==> config.mk <==
export PLATFORM = asap7
export DESIGN_NAME = reack_responder
export DESIGN_NICKNAME = d
export VERILOG_FILES = /design/src/rtl/usc_pkg.sv /design/src/rtl/sync_ff.sv /design/src/rtl/reack_responder.sv
export SDC_FILE = /design/constraint.sdc
export NUM_CORES = 1
export LEC_CHECK = 0
export BUFFER_PORTS_ARGS = -buffer_cell BUFx2_ASAP7_75t_R
export CORE_MARGIN = 2
export CORE_UTILIZATION = 30
export CORNER = BC
export CTS_CLUSTER_DIAMETER = 10
export CTS_CLUSTER_SIZE = 10
export DETAILED_ROUTE_END_ITERATION = 8
export MAX_ROUTING_LAYER = M5
export PLACE_DENSITY_LB_ADDON = 0.05
export RECOVER_POWER = 50
export SLEW_MARGIN = 40
export SYNTH_ARGS = -nofsm -noshare
export SYNTH_HDL_FRONTEND = slang
export SYNTH_SLANG_ARGS = --single-unit
==> constraint.sdc <==
# times in ps, capacitances in fF
create_clock -name clk -period 430 [get_ports clk]
set_clock_uncertainty 20 [all_clocks]
set_input_delay 43 -clock clk [delete_from_list [all_inputs] [get_ports clk]]
set_output_delay 43 -clock clk [all_outputs]
set_load 1 [all_outputs]
==> src/rtl/usc_pkg.sv <==
// Shared definitions for the goML stage acknowledge responder.
//   resp_state_t : responder FSM state encoding
//   RCNT_W       : width of the recovery-window down-counter (holds 0..15)
package usc_pkg;

  typedef enum logic [2:0] {
    ST_IDLE    = 3'd0,
    ST_EVAL    = 3'd1,
    ST_RECOVER = 3'd2,
    ST_ACK     = 3'd3,
    ST_RELEASE = 3'd4
  } resp_state_t;

  localparam int RCNT_W = $clog2(16);

endpackage

==> src/rtl/sync_ff.sv <==
// Single-bit synchroniser chain of DEPTH flops, cleared by a synchronous reset.
// With DEPTH = 0 the input is passed straight through (same-domain use).
//   clk : clock
//   rst : synchronous, active-high reset
//   i_d : asynchronous (or same-domain) input bit
//   o_q : synchronised output bit
module sync_ff #(
  parameter int DEPTH = 2
) (
  input  logic clk,
  input  logic rst,
  input  logic i_d,
  output logic o_q
);

  generate
    if (DEPTH == 0) begin : g_pass
      assign o_q = i_d;
    end else begin : g_chain
      logic [DEPTH-1:0] r_chain;

      // Shift the input through the flop chain; the oldest bit is the output.
      always_ff @(posedge clk) begin
        if (rst) begin
          r_chain <= '0;
        end else begin
          r_chain <= (r_chain << 1) | DEPTH'(i_d);
        end
      end

      assign o_q = r_chain[DEPTH-1];
    end
  endgenerate

endmodule

==> src/rtl/reack_responder.sv <==
// Receiving-side responder for the resilient (goML) pipeline stage.
// Synchronises Rreq/Err0/Err1, acknowledges clean transfers after a fixed
// latency and holds flagged transfers for RECOVER_CYCLES before acknowledging.
// Also keeps error statistics and a sticky protocol-violation flag.
//   clk       : clock
//   rst       : synchronous, active-high reset
//   Rreq      : four-phase request from the stage controller
//   Err0/Err1 : timing-error flags, stable while Rreq is high
//   REack     : four-phase acknowledge (registered)
//   sample    : one-cycle pulse while the flags are captured (registered)
//   err_seen  : last completed transfer was flagged (registered)
//   err_cnt   : saturating count of flagged transfers (registered)
//   violation : sticky protocol-violation flag (registered)
module reack_responder
  import usc_pkg::*;
#(
  parameter int SYNC_STAGES    = 2,
  parameter int RECOVER_CYCLES = 3,
  parameter int CNT_W          = 8
) (
  input  logic             clk,
  input  logic             rst,
  input  logic             Rreq,
  input  logic             Err0,
  input  logic             Err1,
  output logic             REack,
  output logic             sample,
  output logic             err_seen,
  output logic [CNT_W-1:0] err_cnt,
  output logic             violation
);

  logic w_rq;
  logic w_e0;
  logic w_e1;

  resp_state_t       r_state;
  logic [RCNT_W-1:0] r_rcnt;
  logic              r_err;
  logic              r_reack;
  logic              r_sample;
  logic              r_err_seen;
  logic [CNT_W-1:0]  r_err_cnt;
  logic              r_violation;

  sync_ff #(.DEPTH(SYNC_STAGES)) u_sync_rq (.clk(clk), .rst(rst), .i_d(Rreq), .o_q(w_rq));
  sync_ff #(.DEPTH(SYNC_STAGES)) u_sync_e0 (.clk(clk), .rst(rst), .i_d(Err0), .o_q(w_e0));
  sync_ff #(.DEPTH(SYNC_STAGES)) u_sync_e1 (.clk(clk), .rst(rst), .i_d(Err1), .o_q(w_e1));

  // Handshake FSM with recovery counter, statistics and registered outputs.
  always_ff @(posedge clk) begin
    if (rst) begin
      r_state     <= ST_IDLE;
      r_rcnt      <= {RCNT_W{1'b0}};
      r_err       <= 1'b0;
      r_reack     <= 1'b0;
      r_sample    <= 1'b0;
      r_err_seen  <= 1'b0;
      r_err_cnt   <= {CNT_W{1'b0}};
      r_violation <= 1'b0;
    end else begin
      r_sample <= 1'b0;
      case (r_state)
        ST_IDLE: begin
          r_reack <= 1'b0;
          if (w_rq) begin
            // sample is raised together with the EVAL state, so it is high
            // exactly for the capture cycle.
            r_state  <= ST_EVAL;
            r_sample <= 1'b1;
          end else begin
            r_state <= ST_IDLE;
          end
        end
        ST_EVAL: begin
          r_err <= w_e0 | w_e1;
          // Both flags at once, or the request already withdrawn, is illegal.
          if ((w_e0 & w_e1) | ~w_rq) begin
            r_violation <= 1'b1;
          end
          if (w_e0 | w_e1) begin
            r_rcnt  <= RCNT_W'(RECOVER_CYCLES - 1);
            r_state <= ST_RECOVER;
          end else begin
            r_state <= ST_ACK;
          end
        end
        ST_RECOVER: begin
          if (!w_rq) begin
            r_violation <= 1'b1;
          end
          if (r_rcnt == {RCNT_W{1'b0}}) begin
            r_state <= ST_ACK;
          end else begin
            r_rcnt  <= r_rcnt - RCNT_W'(1);
            r_state <= ST_RECOVER;
          end
        end
        ST_ACK: begin
          // ACK lasts a single cycle, so statistics update exactly once.
          r_reack    <= 1'b1;
          r_err_seen <= r_err;
          if (r_err && (r_err_cnt != {CNT_W{1'b1}})) begin
            r_err_cnt <= r_err_cnt + CNT_W'(1);
          end
          r_state <= ST_RELEASE;
        end
        ST_RELEASE: begin
          if (!w_rq) begin
            r_reack <= 1'b0;
            r_state <= ST_IDLE;
          end else begin
            r_reack <= 1'b1;
            r_state <= ST_RELEASE;
          end
        end
        default: begin
          r_reack <= 1'b0;
          r_state <= ST_IDLE;
        end
      endcase
    end
  end

  assign REack     = r_reack;
  assign sample    = r_sample;
  assign err_seen  = r_err_seen;
  assign err_cnt   = r_err_cnt;
  assign violation = r_violation;

endmodule

; ---- Word-level counts from Yosys, hierarchy flattened
; Index checks and enable logic that the tools add are counted.
[totals]
register_bits = 26
in_bits = 5
output_inout_bits = 12
elab_cells = 52
[classes]
add_sub_neg = 2
n_eq_ne = 9
n_mux = 13
bitwise = 8
n_reduce_logical = 9
[ops]
columns = operator, n
row1 = $pmux 3 s5, 1
row2 = $add 8x1->8 const B, 1
row3 = $mux 4, 2
row4 = $ne 2x2->1 const B, 4
row5 = $ne 8x8->1 const B, 1
row6 = $pmux 4 s2, 1
row7 = $eq 3x2->1 const B, 2
row8 = $mux 1, 6
row9 = $or 2x1->2, 3
row10 = $reduce_and 3->1, 2
row11 = $logic_not 4->1, 1
row12 = $reduce_or 2->1, 2
row13 = $sub 4x1->4 const B, 1
row14 = $eq 3x1->1 const B, 1
row15 = $eq 3x3->1 const B, 1
row16 = $logic_not 3->1, 1
row17 = $mux 3, 1
row18 = $pmux 1 s3, 1
row19 = $not 1->1, 2
row20 = $or 1x1->1, 2
row21 = $pmux 1 s2, 1
row22 = $reduce_and 2->1, 1
row23 = $reduce_bool 2->1, 1
row24 = $and 1x1->1, 1
row25 = $logic_and 1x1->1, 1

; ---- Longest topological paths before layout
; Gate-level depths: netlist (run 1).
[logic_depth]
ltp_word = 4
depth_mapped = 5
depth_no_buf = 4

; ---- Modules after synthesis
; From an unflattened synthesis (run 1), not the netlist that was laid out.
[hier_totals]
hier_cells = 134
hier_area_um2 = 17.540
[modules_own_cells]
columns = module, instances, cells_per_inst, area_each_um2, seq_area_each_um2
row1 = reack_responder, 1, 116, 14.784, 5.832
row2 = sync_ff, 3, 6, 0.919, 0.583

; ---- Worst setup path before layout (run 1)
; OpenSTA, ideal clock, no wires.
[synth_timing]
path_kind = register to register
from = register r_err_cnt[2] (netlist: err_cnt[2])
to = register r_err_cnt[1] (netlist: err_cnt[1])
setup_ps = 10.1
arrival_time_ps = 148.0
required_time_ps = 399.9
path_slack_ps = 251.9
path_stages_with_launch = 5
n_path_buf = 0
period_less_slack_ps = 178.1
cell_sequence = DFFHQNx1 > OR5x1 > OR2x2 > AO31x2 > OA211x2
[synth_via]
elab_chain_len = 3
[synth_lines]
columns = element, line_no
row1 = from (decl), reack_responder.sv:43  ; logic [CNT_W-1:0] r_err_cnt;
row2 = from (signal assigned), reack_responder.sv:59  ; r_err_cnt <= {CNT_W{1'b0}};
row3 = from (signal assigned), reack_responder.sv:104  ; r_err_cnt <= r_err_cnt + CNT_W'(1);
row4 = $ne 8x8->1, reack_responder.sv:103  ; if (r_err && (r_err_cnt != {CNT_W{1'b1}})) begin
row5 = $logic_and 1x1->1, reack_responder.sv:103
row6 = $reduce_and 2->1 (no source line), n/a
; No other way between the ends.
; A chain may end at the register's enable or synchronous reset.

; ---- Final worst setup path (run 1)
[layout_timing]
from = register r_state[2]
to = register r_err_cnt[7] (netlist: err_cnt[7])
[layout_via]
elab_chain_len = 2
[layout_lines]
columns = element, line_no
row1 = from (decl), reack_responder.sv:37  ; resp_state_t r_state;
row2 = from (signal assigned), reack_responder.sv:53  ; r_state <= ST_IDLE;
row3 = from (signal assigned), reack_responder.sv:69  ; r_state <= ST_EVAL;
row4 = from (signal assigned), reack_responder.sv:72  ; r_state <= ST_IDLE;
row5 = $eq 3x2->1, reack_responder.sv:63  ; case (r_state)
row6 = $reduce_and 2->1 (no source line), n/a
; No other way between the ends.

==> metrics, run 1 <==
slew at the pin closest to its max-slew limit=73.2 ps; Core Box Area=55.5 um2; Syn Std Cell Area=17.8 um2; post-placement cell count=198; setup-violating endpoint count in the final report=0; total wirelength of the detailed-routed design=308 um; number of global-route vias before repair=1093; internal power consumption=0.130 mW; power density relative to cell area=9180 nW/um2; final hold vios=0; quantity of gates resized following cts=0; part of the total power dissipated in sequential elements=58.9%; fraction of layout instances using a drive strength above 1=29.8%; clock latency on the worst-skew pair=39 ps; critical-path maximum fanout=11; unrepaired setup endpoints after global routing=false; maximum ir drop on the vdd rail=1570 uV; Nets=157; clock net sink count=26; final total power=0.187 mW; net count after synthesis=140; first-pass GRT wire length=504 um; cell accounting for the most synthesized area=DFFHQNx1_ASAP7_75t_R; relative slew slack=77.1%; width of the chip=11.7 um; number of standard cells in the layout, taps in and fillers out=205; number of synthesis warnings=1; share of Yosys cell area claimed by the top area cell type=42.5%; postcts setup bufs=0; Worst Path Buf+Inv=1; via count=1147; level count of the clock H-tree=1; Critical Path Max Stage Delay=67 ps; initial standard-cell utilization of the core=32.2%; GRT Total Usage=3.65%; Seq/Total Area, Yosys=42.5%; max-capacitance violation count=0; Post-CTS Hold Fix Bufs=3; area grow syn2layout=14.1%; hold path startpoint=Rreq; count of port buffers added during placement=16; cell type group with the largest total delay on the critical path=simple AND/OR/NAND/NOR gates; die area=137 um2; Final HPWL DP=231 um; number of buffers added by the clock tree synthesis step=3; switching fraction of total power=30.4%; Req. time, crit path=438 ps; startpoint-to-endpoint class of the critical path=flop to flop; Clk network pwr share=21.7%; Post-Synthesis Mean Instance Area=0.132 um2; ratio of routed vias to standard cells=5.60; part of the power in combinational logic=19.4%; minimum period implied by the final worst setup slack=211 ps; Crit. End Element=flop; highest attainable clock frequency=4730 MHz; Antenna diodes=0; max-slew violation count=0; highest-delay cell along the critical path=DFFHQNx1_ASAP7_75t_R; result of the run=finished clean; DR WL/cell=1.50 um; height of the chip=11.7 um; TritonCTS clock tree=done; row count=27; largest net degree at the start of global routing=19; kind of start point of the critical path=flop; CTS clock-pin slew for the worst setup and hold paths=35 ps; Gate Count Post-Synth=135; root buf cell=BUFx2_ASAP7_75t_R; Distinct cells, synth=27; total congestion overflow=0; portion of the clock cycle consumed by the worst path in the final layout=49.1%; detailed-router iteration count before antenna repair=2; Residual DRC=0; cell-by-cell listing of the critical path=INVx1, OR4x1, OR3x1, OAI22x1; aggregate negative setup slack=0 ps; final estimated routing congestion in global placement=0.545; Synth area leaders=DFFHQNx1_ASAP7_75t_R, AOI211x1_ASAP7_75t_R, OR3x1_ASAP7_75t_R; total net switching power=0.0568 mW; path category of the worst min-delay check=input port to flop; data arrival time of the worst path=220 ps; Top-Level Pins=17; crit path launch=r_state[2]; count of nets left with antenna violations after detail routing=0; Leak=11.8 nW; flip-flop and latch count after synthesis=26; starting DRC count in detailed routing=43; Worst R2R Start=r_state[2]; Max clock buf depth=2
## synthesized netlist by cell type
| master | number |
|---|---|
| AND4x2_ASAP7_75t_R | 2 |
| OA211x2_ASAP7_75t_R | 2 |
| OAI22x1_ASAP7_75t_R | 1 |
| AND2x2_ASAP7_75t_R | 5 |
| XOR2x2_ASAP7_75t_R | 1 |
| AOI211x1_ASAP7_75t_R | 6 |
| BUFx6f_ASAP7_75t_R | 3 |
| AND3x1_ASAP7_75t_R | 7 |
| OA21x2_ASAP7_75t_R | 4 |
| NAND2x1_ASAP7_75t_R | 8 |
| DFFHQNx1_ASAP7_75t_R | 26 |
| OR5x1_ASAP7_75t_R | 1 |
| OR2x2_ASAP7_75t_R | 3 |
| OR2x4_ASAP7_75t_R | 1 |
| NOR2x1_ASAP7_75t_R | 7 |
| OR3x2_ASAP7_75t_R | 1 |
| AO21x1_ASAP7_75t_R | 7 |
| AOI221x1_ASAP7_75t_R | 1 |
| OR3x1_ASAP7_75t_R | 11 |
| BUFx2_ASAP7_75t_R | 4 |
| OR4x1_ASAP7_75t_R | 3 |
| OAI21x1_ASAP7_75t_R | 1 |
| AND5x1_ASAP7_75t_R | 2 |
| AOI21x1_ASAP7_75t_R | 4 |
| INVx1_ASAP7_75t_R | 21 |
| INVx2_ASAP7_75t_R | 1 |
| AO31x2_ASAP7_75t_R | 2 |
## metal layers
layer  track usage (%)  wire length, um
M7                   -                0
M6                   -                0
M5               0.899               11
M4                1.49               26
M3                5.45              141
M2                5.80              127
## cells by family after synthesis
group                  synth area share [%]
AND/OR/NAND/NOR                        26.3
buffers and inverters                  9.56
AO/OA/AOI/OAI                          20.8
flip-flops                             42.5
XOR/XNOR                              0.899
## worst reg2reg max path, stage delays in order, from the launching register on
cell and delay (ps):
DFFHQNx1_ASAP7_75t_R 67, INVx1_ASAP7_75t_R 27, OR4x1_ASAP7_75t_R 45, OR3x1_ASAP7_75t_R 32
OAI22x1_ASAP7_75t_R 12
## worst paths after layout
check                           cells after the start  slack [ps]                      endpoint
worst max-delay path                                4         219                    err_cnt[7]
worst min-delay path                                3           5  u_sync_rq.g_chain.r_chain[0]
worst max register to register                      4         219                    err_cnt[7]
worst min register to register                      1          15  u_sync_rq.g_chain.r_chain[1]
## registers in the layout (all words and copies together) (netlist names)
name and count:
u_sync_e1.g_chain.r_chain 2, u_sync_rq.g_chain.r_chain 2, r_state 3, err_seen 1
r_rcnt 4, u_sync_e0.g_chain.r_chain 2, violation 1, sample 1
REack 1, err_cnt 8, r_err 1
## power by group through the flow
| stage | logic [mW] | registers, mW | clock network (mW) |
|---|---|---|---|
| 6_report | 0.0362 | 0.110 | 0.0406 |
| 5_1_grt | 0.0382 | 0.111 | 0.0444 |
| 4_1_cts | 0.0366 | 0.110 | 0.0419 |
| 3_5_place_dp | 0.0359 | 0.114 | 0 |
| 3_3_place_gp | 0.0362 | 0.114 | 0 |
| 2_1_floorplan | 0.0406 | 0.108 | 0 |
## cell type report
| type | instances | area (um2) |
|---|---|---|
| fillers | 264 | 35.1 |
| multi-input cells | 80 | 8.56 |
| flip-flops and latches | 26 | 7.58 |
| well taps | 54 | 1.57 |
| repair buffers | 19 | 1.39 |
| inverters | 22 | 0.977 |
| clock buffers | 3 | 0.219 |
| clock inverters | 1 | 0.0729 |
## metrics by stage
stage	setup slack, ps	instance area (um2)	utilization (%)	hold WS, ps
after global routing	212	20.4	36.7	2.30
after global placement	218	19.9	35.8	13.0
after detailed placement	214	19.9	35.8	13.4
after CTS	217	20.4	36.7	3.95
after floorplan	252	17.8	-	12.8
final	219	20.4	36.7	5.03
## cells in the final DEF (no fill, tap or decap)
| cell type | count |
|---|---|
| NOR2x1_ASAP7_75t_R | 7 |
| OR2x2_ASAP7_75t_R | 3 |
| XOR2x2_ASAP7_75t_R | 1 |
| AOI21x1_ASAP7_75t_R | 4 |
| AND4x2_ASAP7_75t_R | 2 |
| OA21x2_ASAP7_75t_R | 4 |
| OR2x4_ASAP7_75t_R | 1 |
| AOI221x1_ASAP7_75t_R | 1 |
| DFFHQNx1_ASAP7_75t_R | 26 |
| INVx3_ASAP7_75t_R | 1 |
| AND5x1_ASAP7_75t_R | 2 |
| INVx1_ASAP7_75t_R | 21 |
| INVx2_ASAP7_75t_R | 1 |
| OR3x1_ASAP7_75t_R | 11 |
| OR4x1_ASAP7_75t_R | 3 |
| OR3x2_ASAP7_75t_R | 1 |
| OR5x1_ASAP7_75t_R | 1 |
| AND2x2_ASAP7_75t_R | 5 |
| AOI211x1_ASAP7_75t_R | 6 |
| AO31x2_ASAP7_75t_R | 2 |
| BUFx2_ASAP7_75t_R | 22 |
| OA211x2_ASAP7_75t_R | 2 |
| AND3x1_ASAP7_75t_R | 7 |
| OAI21x1_ASAP7_75t_R | 1 |
| NAND2x1_ASAP7_75t_R | 8 |
| AO21x1_ASAP7_75t_R | 7 |
| OAI22x1_ASAP7_75t_R | 1 |
Note: power is estimated with default switching activity, not from simulation.
==> inputs of run 2 (changes only) <==
- clock period: 430 -> 170 ps (I/O delays scaled with it)
==> run 2 against run 1 <==
Against the previous run:
- critical path depth unchanged
- the flow now finishes with violations (setup timing)
- sequential share of layout area down 5.1 points
- largest cell class unchanged
- via count up 15%
- global-route usage up 0.47 points
- total power rose to 2.7 times the previous value
- hold slack worse by 2.8 ps
- wire length up 14%
- first-iteration DRC count down 14%
==> metrics, run 2 (same netlist as run 1, synthesis figures left out) <==
count of nets left with antenna violations after detail routing=0; count of port buffers added during placement=16; Crit. End Element=flop; relative slew slack=81.5%; number of buffers added by the clock tree synthesis step=3; final hold vios=0; Antenna diodes=0; Core Box Area=55.5 um2; commonest non-fill, non-tap cell in the layout=BUFx2_ASAP7_75t_R; Top-Level Pins=17; violated checks=setup timing; power density relative to cell area=21700 nW/um2; die area=137 um2; DR WL/cell=1.46 um; post-placement cell count=223; first-pass GRT wire length=567 um; Largest register FFs=8; final total power=0.513 mW; portion of the clock cycle consumed by the worst path in the final layout=102%; detailed-router iteration count before antenna repair=3; via count=1321; Critical Path Max Stage Delay=45 ps; commonest non-fill, non-tap cells in the layout=BUFx2_ASAP7_75t_R, BUFx3_ASAP7_75t_R, DFFHQNx1_ASAP7_75t_R; highest-delay cell along the critical path=DFFHQNx1_ASAP7_75t_R; largest net degree at the start of global routing=16; clock net sink count=26; highest attainable clock frequency=5770 MHz; slew at the pin closest to its max-slew limit=59.3 ps; Leak=16.4 nW; combined flip-flop and latch cell area=7.61 um2; row count=27; final hold slack=2.19 ps; path category of the worst min-delay check=input port to flop; TritonCTS clock tree=done; number of standard cells in the layout, taps in and fillers out=241; area grow syn2layout=32.7%; footprint of the multi-input gates=8.70 um2; height of the chip=11.7 um; level count of the clock H-tree=1; Nets=193; Final HPWL DP=270 um; Worst Path Buf+Inv=1; Req. time, crit path=188 ps; critical-path maximum fanout=10; max-slew violation count=0; max-capacitance violation count=0; Residual DRC=0; root buf cell=BUFx2_ASAP7_75t_R; Max clock buf depth=2; data arrival time of the worst path=191 ps; kind of start point of the critical path=flop; number of global-route vias before repair=1302; unrepaired setup endpoints after global routing=true; result of the run=complete, but fails checks; fill cell total of the finished layout=314; final core utilization=42.7%; total wirelength of the detailed-routed design=352 um; fraction of layout instances using a drive strength above 1=46.0%; GRT Total Usage=4.11%; M3 routed wirelength=169 um; maximum ir drop on the vdd rail=5350 uV; cell type group with the largest total delay on the critical path=compound AO/OA/AOI/OAI gates; initial standard-cell utilization of the core=32.2%; ratio of routed vias to standard cells=5.48; starting DRC count in detailed routing=37; setup-violating endpoint count in the final report=7; cell-by-cell listing of the critical path=BUFx3, AND5x1, AOI211x1, OA211x2; startpoint-to-endpoint class of the critical path=flop to flop; clock latency on the worst-skew pair=39 ps; length of routed wiring on M2=152 um; least setup slack across all paths after layout=-3.34 ps; minimum period implied by the final worst setup slack=173 ps; width of the chip=11.7 um; final estimated routing congestion in global placement=0.549; WL M4=20 um; total congestion overflow=0; CTS clock-pin slew for the worst setup and hold paths=35 ps
-- run 2: changes by cell type in the layout (fill, tap and decap cells not counted), sizes merged --
cell,change
BUF,+36
-- run 2: what timing repair did --
item | in CTS | in global routing
pin swaps | 6 | 3
setup endpoints to repair | 13 | 14
hold buffers | 12 | 0
setup buffers | 2 | 0
endpoints found under the hold margin | 18 | 0
gates resized for setup | 2 | 5
-- run 2: worst paths after layout --
kind                            depth (start not counted)                           end                         start  slack, ps
worst max-delay path                                    4                     r_rcnt[1]                    r_state[2]         -3
worst min-delay path                                    5  u_sync_e0.g_chain.r_chain[0]                          Err0          2
worst min register to register                          1  u_sync_rq.g_chain.r_chain[1]  u_sync_rq.g_chain.r_chain[0]         15
worst max register to register                          4                     r_rcnt[1]                    r_state[2]         -3
-- run 2: per-layer routing --
layer	track usage [%]	part of all wire, %	up-vias
M2	6.61	43	717
M4	1.37	5.7	13
M5	0.989	2.6	0
M7	-	0	-
M1	-	-	558
M6	-	0	0
M3	6.34	48	33
-- run 2: metrics by stage --
step	setup slack, ps	TNS (ps)	instance area (um2)
after floorplan	-6.99	-10.2	17.9
after global placement	-6.09	-22.4	22.1
after detailed placement	-6.02	-26.4	22.1
after CTS	-2.24	-8.59	23.4
after global routing	-7.08	-56.6	23.7
final	-3.34	-11.6	23.7
-- run 2: worst register-to-register path, delay by kind of cell (launching register included) --
family                 cells  stage delay (ps)
AO/OA/AOI/OAI              2               50
flip-flops                 1               45
AND/OR/NAND/NOR            1               36
buffers and inverters      1               22
-- run 2: area by class of cell --
type | count | area share [%]
Multi-Input combinational cell | 80 | 36.8
Sequential cell | 26 | 32.1
Timing Repair Buffer | 55 | 19.1
Tap cell | 54 | 6.65
Inverter | 22 | 4.13
Clock buffer | 3 | 0.924
Clock inverter | 1 | 0.308
-- run 2: report_power, final --
| group | switching [mW] | internal [mW] | leakage [nW] | total, mW |
|---|---|---|---|---|
| logic | 0.0662 | 0.0762 | 11.8 | 0.142 |
| clock network | 0.0740 | 0.0279 | 0.179 | 0.102 |
| registers | 0.0133 | 0.255 | 4.34 | 0.269 |
==> inputs of run 3 (changes only) <==
- CORE_UTILIZATION: 30 -> 51
==> run 3 against run 2 <==
Against the previous run:
- the run still ends with setup timing unresolved
- global-route usage up 1.4 points
- worst setup slack worse by 0.68 ps
- sequential share of layout area is 0.48 points higher
- total power shrank 0.40%
- clock-buffer cell count is the same
- first-iteration DRC count decreased by 43%
- final cell count is 6.2% lower
- cell area down 1.5%
- die area fell by 28%
- combinational power barely moved
- register-to-register slack about the same
- largest power group unchanged
==> metrics, run 3 (same netlist as run 1, synthesis figures left out) <==
result of the run=complete, but fails checks; violated checks=setup timing; Worst R2R Start=r_state[1]; initial standard-cell utilization of the core=54.0%; total wirelength of the detailed-routed design=323 um; Clk network pwr share=19.9%; Nets=190; row count=21; end point of the critical path=r_rcnt[1]; maximum ir drop on the vdd rail=12600 uV; DR WL/cell=1.43 um; commonest non-fill, non-tap cell in the layout=BUFx2_ASAP7_75t_R; clock latency on the worst-skew pair=39 ps; part of the total power dissipated in sequential elements=52.7%; worst reg-to-reg path cell count=5; portion of the clock cycle consumed by the worst path in the final layout=102%; power density relative to cell area=21900 nW/um2; root buf cell=BUFx2_ASAP7_75t_R; kind of start point of the critical path=flop; Leak=16.1 nW; register-to-register setup slack=-4 ps; Antenna diodes=0; via count=1265; WL M4=21 um; number of standard cells in the layout, taps in and fillers out=226; Max clock buf depth=2; TritonCTS clock tree=done; post-placement cell count=208; clock net sink count=26; M3 routed wirelength=163 um; critical-path maximum fanout=6; first-pass GRT wire length=565 um; commonest non-fill, non-tap cells in the layout=BUFx2_ASAP7_75t_R, DFFHQNx1_ASAP7_75t_R, INVx1_ASAP7_75t_R, BUFx3_ASAP7_75t_R, OR3x1_ASAP7_75t_R; crit path launch=r_state[1]; ratio of routed vias to standard cells=5.60; Largest register FFs=8; Req. time, crit path=187 ps; minimum period implied by the final worst setup slack=174 ps; max-capacitance violation count=0; count of port buffers added during placement=16; detailed-router iteration count before antenna repair=3; die area=98.3 um2; internal power consumption=0.358 mW; area grow syn2layout=30.7%; least setup slack across all paths after layout=-4.02 ps; Crit. End Element=flop; pre-CTS setup slack=-5.71 ps; Top-Level Pins=17; highest attainable clock frequency=5750 MHz; total congestion overflow=0; Final HPWL DP=245 um; starting DRC count in detailed routing=21; number of global-route vias before repair=1291; height of the chip=9.92 um; final estimated routing congestion in global placement=0.564; fraction of layout instances using a drive strength above 1=45.7%; unrepaired setup endpoints after global routing=true; part of the power in combinational logic=27.4%; final standard cell area without fillers=23.3 um2; Core Box Area=33.1 um2; startpoint-to-endpoint class of the critical path=flop to flop; relative slew slack=82.0%; largest net degree at the start of global routing=16; level count of the clock H-tree=1; number of buffers added by the clock tree synthesis step=3; slew at the pin closest to its max-slew limit=57.7 ps; path category of the worst min-delay check=input port to flop; max-slew violation count=0; GRT Total Usage=5.55%; aggregate negative setup slack=-15.9 ps; total net switching power=0.153 mW; final hold slack=3.38 ps; fill cell total of the finished layout=176; Residual DRC=0; width of the chip=9.92 um; length of routed wiring on M2=133 um; count of nets left with antenna violations after detail routing=0; switching fraction of total power=29.9%; setup-violating endpoint count in the final report=7; endpoint of the worst-slack reg-to-reg timing path=r_rcnt[1]; final hold vios=0; cell area after placement=21.5 um2; data arrival time of the worst path=191 ps; CTS clock-pin slew for the worst setup and hold paths=36 ps
[run 3: changes by cell type in the layout (fill, tap and decap cells not counted), sizes merged]
cell,previous run,this run
BUF,58,55
[run 3: final cells by class]
type | count | area [um2] | area share, %
multi-input cells | 80 | 8.98 | 38.5
flip-flops and latches | 26 | 7.61 | 32.6
repair buffers | 52 | 4.24 | 18.2
well taps | 42 | 1.22 | 5.25
inverters | 22 | 0.977 | 4.19
clock buffers | 3 | 0.219 | 0.938
clock inverters | 1 | 0.0729 | 0.313
[run 3: what timing repair did]
action	CTS	global route
hold buffers	12	0
gates resized for setup	4	3
setup buffers	2	0
pin swaps	12	4
endpoints found under the hold margin	18	0
endpoints found under the setup margin	7	13
[run 3: critical path, stage by stage (launching register included)]
cell and delay, ps:
DFFHQNx1_ASAP7_75t_R 51, BUFx6f_ASAP7_75t_R 20, BUFx6f_ASAP7_75t_R 12, OR3x2_ASAP7_75t_R 26, AO21x1_ASAP7_75t_R 17, OA211x2_ASAP7_75t_R 25
[run 3: power groups by stage]
stage	clock network, mW	logic (mW)	registers [mW]
after floorplan	0	0.103	0.275
after global placement	0	0.120	0.277
after detailed placement	0	0.121	0.277
after CTS	0.103	0.138	0.269
after global routing	0.108	0.147	0.270
final	0.102	0.140	0.269
[run 3: how the worst min path moves through the flow]
stage / to / startpoint / slack, ps / cells past startpoint
after floorplan: u_sync_e0.g_chain.r_chain[0] / Err0 / -0.8 / 1
after global placement: u_sync_e1.g_chain.r_chain[0] / Err1 / 11 / 2
after detailed placement: u_sync_e1.g_chain.r_chain[0] / Err1 / 11 / 2
after CTS: u_sync_e1.g_chain.r_chain[0] / Err1 / 2 / 5
final: u_sync_e0.g_chain.r_chain[0] / Err0 / 3 / 5
after global routing: u_sync_e0.g_chain.r_chain[0] / Err0 / 3 / 5
[run 3: per-layer routing]
metal | up-vias | share of wire [%] | global-route usage (%)
M1 | 552 | - | -
M2 | 672 | 41 | 9.26
M3 | 31 | 50 | 8.64
M4 | 10 | 6.5 | 1.93
M5 | 0 | 1.5 | 0.792
M6 | 0 | 0 | -
M7 | - | 0 | -
[run 3: stage by stage]
step           util [%]  power [mW]
2_1_floorplan         -       0.377
3_3_place_gp       65.1       0.397
3_5_place_dp       65.1       0.399
4_1_cts            69.9       0.510
5_1_grt            70.5       0.525
6_report           70.5       0.511
